===== src/rtl/aes_encrypt_scheduler.sv =====
// Front-end scheduler for a fixed-latency, fully pipelined AES-128 encrypt core.
// Two requesters are arbitrated round-robin. Blocks in flight through the core
// are tracked by a valid/ID shift register. Core results are captured into a
// circular result FIFO that has a registered head. Issue is gated by a credit
// count (in-flight + buffered), so the FIFO never overflows even though the
// core itself can never stall.
module aes_encrypt_scheduler #(
    parameter int N          = 128,
    parameter int CORE_LAT   = 3,
    parameter int FIFO_DEPTH = 5
) (
    input  logic         clk,
    input  logic         rst,
    input  logic         req0_valid,
    output logic         req0_ready,
    input  logic [N-1:0] req0_pt,
    input  logic [N-1:0] req0_key,
    input  logic         req1_valid,
    output logic         req1_ready,
    input  logic [N-1:0] req1_pt,
    input  logic [N-1:0] req1_key,
    output logic [N-1:0] core_in,
    output logic [N-1:0] core_key,
    input  logic [N-1:0] core_out,
    output logic         res_valid,
    input  logic         res_ready,
    output logic [N-1:0] res_data,
    output logic         res_id,
    output logic         busy
);

    localparam int                CNT_W     = $clog2(FIFO_DEPTH + 1);
    localparam int                PTR_W     = (FIFO_DEPTH > 1) ? $clog2(FIFO_DEPTH) : 1;
    localparam logic [CNT_W:0]    DEPTH_EXT = (CNT_W + 1)'(FIFO_DEPTH);
    localparam logic [PTR_W-1:0]  PTR_LAST  = PTR_W'(FIFO_DEPTH - 1);
    localparam logic [CNT_W-1:0]  CNT_ONE   = CNT_W'(1);

    // Control state
    logic                r_rr_last;
    logic [CNT_W-1:0]    r_inflight_cnt;
    logic [CNT_W-1:0]    r_fifo_cnt;
    logic [PTR_W-1:0]    r_wr_ptr;
    logic [PTR_W-1:0]    r_rd_ptr;
    logic [CORE_LAT-1:0] r_pipe_v;
    logic [CORE_LAT-1:0] r_pipe_id;
    logic                r_busy;
    logic [N-1:0]        r_head_data;
    logic                r_head_id;

    // FIFO storage (data only, never reset)
    logic [N-1:0]        r_mem_data [FIFO_DEPTH];
    logic                r_mem_id   [FIFO_DEPTH];

    // Combinational
    logic [CNT_W:0]      w_credit_sum;
    logic                w_can_issue;
    logic                w_grant_vld;
    logic                w_grant_id;
    logic                w_hs;
    logic                w_push;
    logic                w_pop;
    logic [CNT_W-1:0]    w_inflight_nxt;
    logic [CNT_W-1:0]    w_fifo_cnt_nxt;
    logic [PTR_W-1:0]    w_wr_ptr_nxt;
    logic [PTR_W-1:0]    w_rd_ptr_nxt;
    logic [N-1:0]        w_head_data_nxt;
    logic                w_head_id_nxt;

    // Circular pointer increment, wrapping at FIFO_DEPTH-1
    function automatic logic [PTR_W-1:0] ptr_inc(input logic [PTR_W-1:0] p);
        return (p == PTR_LAST) ? '0 : p + 1'b1;
    endfunction

    // Up/down counter step; simultaneous inc and dec cancel out
    function automatic logic [CNT_W-1:0] cnt_step(input logic [CNT_W-1:0] c,
                                                  input logic inc, input logic dec);
        logic [CNT_W-1:0] r;
        r = c;
        if (inc && !dec)
            r = c + CNT_ONE;
        else if (!inc && dec)
            r = c - CNT_ONE;
        return r;
    endfunction

    assign w_credit_sum = {1'b0, r_inflight_cnt} + {1'b0, r_fifo_cnt};
    // Registered counts only, so ready has no path from res_ready; held off during reset
    assign w_can_issue  = !rst && (w_credit_sum < DEPTH_EXT);

    // Round-robin grant: with both valid, pick the requester not served last
    always_comb begin
        w_grant_vld = 1'b0;
        w_grant_id  = 1'b0;
        if (w_can_issue) begin
            if (req0_valid && req1_valid) begin
                w_grant_vld = 1'b1;
                w_grant_id  = ~r_rr_last;
            end else if (req0_valid) begin
                w_grant_vld = 1'b1;
                w_grant_id  = 1'b0;
            end else if (req1_valid) begin
                w_grant_vld = 1'b1;
                w_grant_id  = 1'b1;
            end
        end
    end

    assign req0_ready = w_grant_vld & ~w_grant_id;
    assign req1_ready = w_grant_vld &  w_grant_id;
    assign w_hs       = (req0_valid & req0_ready) | (req1_valid & req1_ready);

    // Core inputs follow the granted requester; zero when nothing issues
    always_comb begin
        core_in  = '0;
        core_key = '0;
        if (w_hs) begin
            core_in  = w_grant_id ? req1_pt  : req0_pt;
            core_key = w_grant_id ? req1_key : req0_key;
        end
    end

    assign w_push = r_pipe_v[CORE_LAT-1];
    assign w_pop  = (r_fifo_cnt != '0) && res_ready;

    // Next counts and pointers
    always_comb begin
        w_inflight_nxt = cnt_step(r_inflight_cnt, w_hs, w_push);
        w_fifo_cnt_nxt = cnt_step(r_fifo_cnt, w_push, w_pop);
        w_wr_ptr_nxt   = w_push ? ptr_inc(r_wr_ptr) : r_wr_ptr;
        w_rd_ptr_nxt   = w_pop  ? ptr_inc(r_rd_ptr) : r_rd_ptr;
    end

    // Next FIFO head: new push goes straight to the head register when the FIFO drains to empty
    always_comb begin
        w_head_data_nxt = '0;
        w_head_id_nxt   = 1'b0;
        if (w_fifo_cnt_nxt != '0) begin
            if ((r_fifo_cnt == '0) || (w_pop && (r_fifo_cnt == CNT_ONE))) begin
                w_head_data_nxt = core_out;
                w_head_id_nxt   = r_pipe_id[CORE_LAT-1];
            end else begin
                w_head_data_nxt = r_mem_data[w_rd_ptr_nxt];
                w_head_id_nxt   = r_mem_id[w_rd_ptr_nxt];
            end
        end
    end

    // Control registers, tracking pipe and registered head
    always_ff @(posedge clk or posedge rst) begin
        if (rst) begin
            r_rr_last      <= 1'b1;
            r_inflight_cnt <= '0;
            r_fifo_cnt     <= '0;
            r_wr_ptr       <= '0;
            r_rd_ptr       <= '0;
            r_pipe_v       <= '0;
            r_pipe_id      <= '0;
            r_busy         <= 1'b0;
            r_head_data    <= '0;
            r_head_id      <= 1'b0;
        end else begin
            if (w_hs)
                r_rr_last <= w_grant_id;
            r_inflight_cnt <= w_inflight_nxt;
            r_fifo_cnt     <= w_fifo_cnt_nxt;
            r_wr_ptr       <= w_wr_ptr_nxt;
            r_rd_ptr       <= w_rd_ptr_nxt;
            r_pipe_v[0]    <= w_hs;
            r_pipe_id[0]   <= w_grant_id;
            for (int i = 1; i < CORE_LAT; i++) begin
                r_pipe_v[i]  <= r_pipe_v[i-1];
                r_pipe_id[i] <= r_pipe_id[i-1];
            end
            r_busy         <= (w_inflight_nxt != '0) || (w_fifo_cnt_nxt != '0);
            r_head_data    <= w_head_data_nxt;
            r_head_id      <= w_head_id_nxt;
        end
    end

    // FIFO storage write on push
    always_ff @(posedge clk) begin
        if (w_push) begin
            r_mem_data[r_wr_ptr] <= core_out;
            r_mem_id[r_wr_ptr]   <= r_pipe_id[CORE_LAT-1];
        end
    end

    assign res_valid = (r_fifo_cnt != '0);
    assign res_data  = r_head_data;
    assign res_id    = r_head_id;
    assign busy      = r_busy;

endmodule


===== config.mk =====
export PLATFORM = asap7
export DESIGN_NAME = aes_encrypt_scheduler
export DESIGN_NICKNAME = d
export VERILOG_FILES = /design/src/rtl/aes_encrypt_scheduler.sv
export SDC_FILE = /design/constraint.sdc
export NUM_CORES = 1
export LEC_CHECK = 0
export BUFFER_PORTS_ARGS = -buffer_cell BUFx2_ASAP7_75t_R
export CORE_MARGIN = 0.75
export CORE_UTILIZATION = 30
export CORNER = WC
export CTS_CLUSTER_SIZE = 40
export DETAILED_ROUTE_END_ITERATION = 12
export HOLD_SLACK_MARGIN = 15.0
export PLACE_DENSITY = 0.49
export SLEW_MARGIN = 20
export SYNTH_ARGS = -nofsm -noshare
export SYNTH_HDL_FRONTEND = slang
export SYNTH_SLANG_ARGS = --single-unit
export TNS_END_PERCENT = 1

===== constraint.sdc =====
# times in ps, capacitances in fF
create_clock -name clk -period 1785 [get_ports clk]
set_input_delay 357 -clock clk [delete_from_list [all_inputs] [get_ports clk]]
set_output_delay 357 -clock clk [all_outputs]
set_load 5 [all_outputs]

==> results of run 1 <==
-- flip-flops by register name, indices dropped and copies added, names as in the netlist, 3 cells and up --
name and cells:
r_inflight_cnt 3, r_mem_id 5, r_fifo_cnt 3, res_data 128, r_pipe_id 3, r_wr_ptr 3
r_mem_data 640, r_rd_ptr 3, r_pipe_v 3
-- power by group through the flow --
stage | Combinational (mW) | Clock, mW | Sequential [mW]
floorplan | 0.670 | 0 | 0.460
global placement | 0.792 | 0 | 0.465
detailed placement | 0.802 | 0 | 0.465
CTS | 0.804 | 0.417 | 0.452
global route | 0.862 | 0.431 | 0.453
finish | 0.832 | 0.410 | 0.452
-- worst register-to-register path, stage by stage, from the launching register on --
cell and delay [ps]:
DFFASRHQNx1 141, BUFx2 114, AO211x2 152, BUFx2 131
BUFx6f 138, OR3x1 105, AND5x1 63, AO22x2 38
-- layout make-up --
| class | instances | share of cell area |
|---|---|---|
| multi-input cells | 3814 | 0.468 |
| flip-flops and latches | 794 | 0.311 |
| repair buffers | 1173 | 0.124 |
| inverters | 669 | 0.0376 |
| clock buffers | 87 | 0.0336 |
| well taps | 443 | 0.0164 |
| tie cells | 149 | 0.00830 |
| clock inverters | 5 | 0.000910 |
-- synthesized netlist by cell type, drive strengths merged --
| cell type | n | area share |
|---|---|---|
| AND2 | 645 | 0.082 |
| AND3 | 9 | 0.0013 |
| AND4 | 5 | 0.00074 |
| AND5 | 258 | 0.044 |
| AO21 | 646 | 0.082 |
| AO211 | 1 | 0.00034 |
| AO22 | 130 | 0.027 |
| AO32 | 3 | 0.00051 |
| AOI21 | 3 | 0.00051 |
| AOI22 | 1 | 0.00021 |
| AOI221 | 1 | 0.00030 |
| BUF | 592 | 0.070 |
| DFFASRHQN | 149 | 0.082 |
| DFFHQN | 645 | 0.27 |
| INV | 669 | 0.043 |
| NAND2 | 8 | 0.0010 |
| NAND3 | 2 | 0.00046 |
| NOR2 | 522 | 0.066 |
| NOR3 | 1 | 0.00023 |
| OA21 | 395 | 0.058 |
| OA211 | 4 | 0.00068 |
| OA31 | 1 | 0.00032 |
| OAI21 | 129 | 0.022 |
| OR2 | 3 | 0.00038 |
| OR3 | 521 | 0.066 |
| OR4 | 517 | 0.076 |
| TIEHI | 1 | 0.000063 |
| XNOR2 | 9 | 0.0021 |
-- through the flow --
step | cells | area [um^2] | setup WS, ps | util
floorplan | 6018 | 696 | 348 | -
global placement | 6999 | 747 | 343 | 0.326
detailed placement | 7009 | 749 | 337 | 0.327
CTS | 7101 | 776 | 339 | 0.339
global route | 7134 | 785 | 304 | 0.343
finish | 7134 | 785 | 320 | 0.343
-- cells by family (layout without fill, tap and decap cells) --
group / count (synthesis) / count (layout) / share of synthesized area
simple gates: 2491 / 2491 / 0.338
compound gates: 1314 / 1314 / 0.192
buf+inv: 1261 / 1934 / 0.113
flops: 794 / 794 / 0.355
xor+xnor: 9 / 9 / 0.00209
other cells: 1 / 149 / 0.0000634
-- worst paths after layout --
kind                                   start            to
worst max-delay path                     rst   core_in[25]
worst min-delay path            r_pipe_id[1]  r_pipe_id[2]
worst max register to register   r_rd_ptr[1]  res_data[58]
worst min register to register  r_pipe_id[1]  r_pipe_id[2]
max in group asynchronous                rst  res_data[17]
min in group asynchronous                rst   r_rd_ptr[1]
-- layer usage --
metal / GRT usage / wire (um) / vias to the layer above
M3: 0.275 / 13700 / 3911
M4: 0.0462 / 2550 / 911
M1: - / - / 21600
M6: 0.000378 / 9 / 8
M5: 0.0765 / 2690 / 16
M7: 0.00135 / 34 / -
M2: 0.251 / 9420 / 32800
==> Implementation_results.wiki, run 1 <==
{| class="wikitable"
! Metric !! Value
|-
| Synth Instances || 5870
|-
| Die width || 49.5 um
|-
| Area of combinational cells with multiple inputs || 368 um^2
|-
| Via density per instance || 8.30
|-
| Worst Hold Slack || approximately 62 ps
|-
| TritonCTS sink count || approximately 800
|-
| Category of the most critical setup path || in2out
|-
| Share of power burned in combinational logic || 0.491
|-
| Global placer's final weighted congestion || 0.907
|-
| Avg Inst Size Synth || 0.118 um^2
|-
| Worst IR drop on VDD || about 1.3 mV
|-
| Average wire length per cell after detail routing || 3.97 um
|-
| Worst path bufs/invs || 6
|-
| Worst Reg2Reg Path Length in Cells || 7
|-
| Final cycle utilization of the critical path || 0.820
|-
| Worst clock skew || 22.2 ps
|-
| Die area || 2450 um^2
|-
| Commonest non-fill, non-tap cells in the layout || BUFx2 (1065), INVx1 (664), AO21x1 (646), AND2x2 (645), DFFHQNx1 (645)
|-
| Seq pwr share || 0.267
|-
| Slowest cell on the critical path || BUFx4
|-
| Total via count after detailed routing || 59.2k
|-
| Total of max-cap violations || 0
|-
| Sum Neg Setup Slack || 0 ps
|-
| Post-cts sizing count || 0
|-
| Signal arrival time at the worst endpoint || 1108 ps
|-
| Maximum operating frequency || between 600 and 700 MHz
|-
| Final hold viol count || 0
|-
| Count of unresolved DRC violations after routing || 0
|-
| Global-route wire length before repair || 38.1 mm
|-
| PD cells || roughly 2200 nW/um^2
|-
| Port Buffers || 1033
|-
| Clock input transition at the sequential cells of the worst setup and hold paths || ~22 ps
|-
| Count of warnings emitted by yosys || 1
|-
| Clk Tree Root Cell || BUFx16f
|-
| Slew margin rel. || 0.190
|-
| Kind of end point of the critical path || primary output
|-
| Sw power || 625 uW
|-
| Result of the run || finished clean
|-
| Kind of launch point of the worst setup path || input pin
|-
| Pint || about 1.1 mW
|-
| Slew of the pin with the lowest slew margin || 259 ps
|-
| Die height || around 49 um
|-
| Top Family by Delay on Critical Path || buffers and inverters
|-
| Setup Viol. Count Final || 0
|-
| Number of fill cells in the layout || 11.2k
|-
| Data required, critical path || 1428 ps
|-
| Area occupied by registers || 245 um^2
|-
| Maximum fanout along the worst path || 77
|-
| FF+latch count, synth || 794
|-
| Detailed-placement wirelength estimate || 19.9 mm
|-
| Core region area || 2290 um^2
|-
| Post CTS Setup Buffer Count || 0
|-
| Number of levels in the clock H-tree || 2
|-
| Clock Power Share || 0.242
|-
| RSZ-0062 raised after global routing || false
|-
| Maximum number of pins on one net before global-route repair || 119
|-
| Clock network latency to the later pin of the worst-skew pair || around 140 ps
|-
| Netlist cell types || 36
|-
| Number of buffers on the longest clock path || 3
|-
| Count of cells along the worst hold path || 1
|-
| Overall Global Routing Usage || 0.133
|-
| Reg-to-reg setup timing slack || around 860 ps
|-
| Post-Synthesis Cell Area || 690 um^2
|-
| I/O pin count || 1034
|-
| Overall power || between 1.5 and 2 mW
|-
| Detailed-router iteration count before antenna repair || 4
|-
| Switching power as a share of total power || 0.369
|-
| Clock buffer count from CTS || 49
|-
| Worst min-delay path class || reg2reg
|-
| Number of global-route vias before repair || around 52k
|-
| GRT overflow || 0
|-
| Critical path depth in cells || 10
|-
| Min Clock Period, post-route || 1465 ps
|-
| Std cell rows || 177
|-
| Antenna Violating Nets Remaining || 0
|-
| Starting density of the core || 0.301
|-
| Share of layout cells above drive strength 1 || 0.367
|-
| Commonest non-fill, non-tap cell in the layout || BUFx2
|-
| Antenna fix cells || 0
|-
| Initial detailed-routing violation count || 1139
|-
| Leakage power || 10800 nW
|-
| Largest stage delay on the critical path || approximately 150 ps
|-
| Series of cell instances along the critical path || BUFx2, INVx6, OA21x2, NAND3x1, BUFx4, BUFx5, BUFx16f, AND2x2, OA21x2, BUFx2
|-
| Total wire length after detailed routing || 28.4 mm
|-
| Sequential-to-total area share from yosys stat || 0.355
|-
| Clock tree from TritonCTS || built
|-
| P&R area growth vs syn || 13.8%
|-
| Total Nets Final || 7295
|-
| Max Slew Vio Count || 0
|-
| Hold buffer count at CTS || 0
|}
Power figures use the tool's default switching activity.
==> run 2: changes to the inputs <==
--- a/config.mk
+++ b/config.mk
@@ -12,7 +12,7 @@
 export CTS_CLUSTER_SIZE = 40
 export DETAILED_ROUTE_END_ITERATION = 12
 export HOLD_SLACK_MARGIN = 15.0
-export PLACE_DENSITY = 0.49
+export PLACE_DENSITY = 0.47
 export SLEW_MARGIN = 20
 export SYNTH_ARGS = -nofsm -noshare
 export SYNTH_HDL_FRONTEND = slang
==> constraint.sdc (replaced) <==
# times in ps, capacitances in fF
create_clock -name clk -period 1360 [get_ports clk]
set_input_delay 272 -clock clk [delete_from_list [all_inputs] [get_ports clk]]
set_output_delay 272 -clock clk [all_outputs]
set_load 5 [all_outputs]
==> run 2 against run 1 <==
Clock power increased by 25%. Flip-flop and latch count unchanged. Die area unchanged. Combinational power increased by 31%.
==> Implementation_results.wiki, run 2 (synthesis gave the netlist of run 1 again) <==
{| class="wikitable"
! Metric !! Value
|-
| Worst Reg2Reg Path Length in Cells || 9 (+2)
|-
| Core region area || 2290 um^2 (unchanged)
|-
| Min setup slack post-route || 175 ps (-145 ps)
|-
| Initial detailed-routing violation count || 1070 (-6.1%)
|-
| Average wire length per cell after detail routing || 3.88 um (-2.4%)
|-
| GRT overflow || 0 (unchanged)
|-
| Clock network latency to the later pin of the worst-skew pair || 129 ps (-7 ps)
|-
| Clock tree from TritonCTS || built
|-
| Data required, critical path || 1088 ps (-340 ps)
|-
| Slew of the pin with the lowest slew margin || 254 ps (-5.15 ps)
|-
| Via density per instance || 8.22 (-0.95%)
|-
| Source of the worst register-to-register timing path || r_rd_ptr[1]
|-
| Clk Tree Root Cell || BUFx16f
|-
| Biggest register || r_mem_data
|-
| Min Clock Period, post-route || 1185 ps
|-
| Layout Utilization || 0.343 (-0.000363)
|-
| Final hold viol count || 0 (unchanged)
|-
| Final cycle utilization of the critical path || 0.871
|-
| Sum Neg Setup Slack || 0 ps (unchanged)
|-
| Max Slew Vio Count || 0 (unchanged)
|-
| Series of cell instances along the critical path || OA211x2, OA21x2, NAND3x1, BUFx2, BUFx5, BUFx16f, BUFx16f, AND2x2, OA21x2, BUFx2
|-
| Std cell rows || 177 (unchanged)
|-
| Leakage power || 10800 nW (-0.25%)
|-
| Maximum fanout along the worst path || 46 (-40%)
|-
| Slew margin rel. || 0.206 (+0.0161)
|-
| Total via count after detailed routing || 58.8k (-0.72%)
|-
| Detailed-router iteration count before antenna repair || 5 (+1)
|-
| Clock input transition at the sequential cells of the worst setup and hold paths || 23 ps (about the same)
|-
| Startpoint of the worst hold path || r_pipe_id[1]
|-
| FF-to-FF End || res_data[34]
|-
| Worst IR drop on VDD || 1.67 mV (+26%)
|-
| RSZ-0062 raised after global routing || false
|-
| Kind of launch point of the worst setup path || flip-flop
|-
| Largest stage delay on the critical path || 148 ps (-5 ps)
|-
| Port Buffers || 1033 (unchanged)
|-
| Reg-to-reg setup timing slack || 496 ps (-360 ps)
|-
| Slowest cell on the critical path || DFFASRHQNx1
|-
| Die height || 49.5 um (unchanged)
|-
| Area of combinational cells with multiple inputs || 368 um^2 (unchanged)
|-
| Number of buffers on the longest clock path || 3 (unchanged)
|-
| Antenna Violating Nets Remaining || 0 (unchanged)
|-
| WL M2 || 9.62 mm (+2.1%)
|-
| Count of cells along the worst hold path || 1 (unchanged)
|-
| Count of placed standard cells in the final layout, fillers left out || 7150 (+0.22%)
|-
| Commonest non-fill, non-tap cells in the layout || BUFx2 (1091), INVx1 (665), AO21x1 (646), AND2x2 (645), DFFHQNx1 (645)
|-
| M3 wire len || 13.7 mm (about the same)
|-
| Total of max-cap violations || 0 (unchanged)
|-
| Kind of end point of the critical path || primary output
|-
| Number of placed cells counting well taps || 7029 (+0.29%)
|-
| Post-cts sizing count || 0 (unchanged)
|-
| Post CTS Setup Buffer Count || 0 (unchanged)
|-
| Commonest non-fill, non-tap cell in the layout || BUFx2
|-
| Number of levels in the clock H-tree || 2 (unchanged)
|-
| Die area || 2450 um^2 (unchanged)
|-
| Share of layout cells above drive strength 1 || 0.369 (+0.00136)
|-
| Worst clock skew || 13.1 ps (-9.10 ps)
|-
| Maximum operating frequency || 844 MHz
|-
| Clock buffer count from CTS || 48 (-2.0%)
|-
| Min-Delay Endpoint || r_pipe_id[2]
|-
| Global placer's final weighted congestion || 0.786 (-13%)
|-
| Area occupied by registers || 245 um^2 (unchanged)
|-
| TritonCTS sink count || 794 (unchanged)
|-
| Total wire length after detailed routing || 27.7 mm (-2.2%)
|-
| Detailed-placement wirelength estimate || 19.4 mm (-2.4%)
|-
| Worst path bufs/invs || 5 (-1)
|-
| Placement-stage worst setup slack || 226 ps (-111 ps)
|-
| Max reg flops || 640 (unchanged)
|-
| Result of the run || finished clean
|-
| Hold buffer count at CTS || 0 (unchanged)
|-
| Category of the most critical setup path || reg2out
|-
| Global-route wire length before repair || 37.6 mm (-1.4%)
|-
| Overall Global Routing Usage || 0.130 (-0.00264)
|-
| Die width || 49.5 um (unchanged)
|-
| Setup Viol. Count Final || 0 (unchanged)
|-
| Top Family by Delay on Critical Path || buffers and inverters
|-
| Number of global-route vias before repair || 52.0k (-0.28%)
|-
| Starting density of the core || 0.301 (unchanged)
|-
| Total Nets Final || 7312 (+0.23%)
|-
| Overall power || 2.19 mW (+29%)
|-
| PD cells || 2790 nW/um^2 (+29%)
|-
| Worst min-delay path class || reg2reg
|-
| Number of fill cells in the layout || 11.4k (+1.3%)
|-
| Maximum number of pins on one net before global-route repair || 115 (-3.4%)
|-
| M4 WL || 2.42 mm (-5.1%)
|-
| P&R area growth vs syn || 13.7%
|-
| Count of unresolved DRC violations after routing || 0 (unchanged)
|-
| Antenna fix cells || 0 (unchanged)
|-
| I/O pin count || 1034 (unchanged)
|-
| Signal arrival time at the worst endpoint || 913 ps (-195 ps)
|}
==> run 2: layout make-up <==
type                    instances  area share
multi-input cells            3814       0.469
flip-flops and latches        794       0.312
repair buffers               1191       0.125
inverters                     669      0.0377
clock buffers                  82      0.0312
well taps                     443      0.0165
tie cells                     149     0.00831
clock inverters                 8     0.00121
==> run 2: worst max-delay path by stage <==
stage | startpoint | end | slack [ps] | depth (start not counted)
finish | r_fifo_cnt[1] | core_key[111] | 175 | 10
global route | r_fifo_cnt[1] | core_key[111] | 148 | 10
CTS | r_fifo_cnt[1] | core_key[16] | 178 | 10
detailed placement | rst | core_key[16] | 226 | 11
global placement | rst | core_key[82] | 223 | 9
floorplan | rst | core_in[118] | 93 | 8
==> run 2: routing by layer <==
metal,GRT usage,up-vias,share of wire
M7,0.000834,-,0.00076
M6,0.0000252,2,0.000072
M5,0.0563,20,0.073
M4,0.0433,852,0.087
M3,0.276,3782,0.49
M2,0.258,32500,0.35
M1,-,21600,-
==> run 2: power breakdown <==
part           switching, mW  total (mW)  internal, mW  leakage [nW]
registers             0.0151       0.592         0.575          1910
logic                  0.602        1.09         0.475          8360
clock network          0.200       0.513         0.312           544
total                  0.818        2.19          1.36         10800
==> run 2: stage by stage <==
step | instance area, um^2 | hold slack (ps)
after global placement | 749 | 67.5
after CTS | 775 | 64.9
after global routing | 785 | 65.2
after floorplan | 696 | 67.2
final | 785 | 63.8
after detailed placement | 750 | 68.2
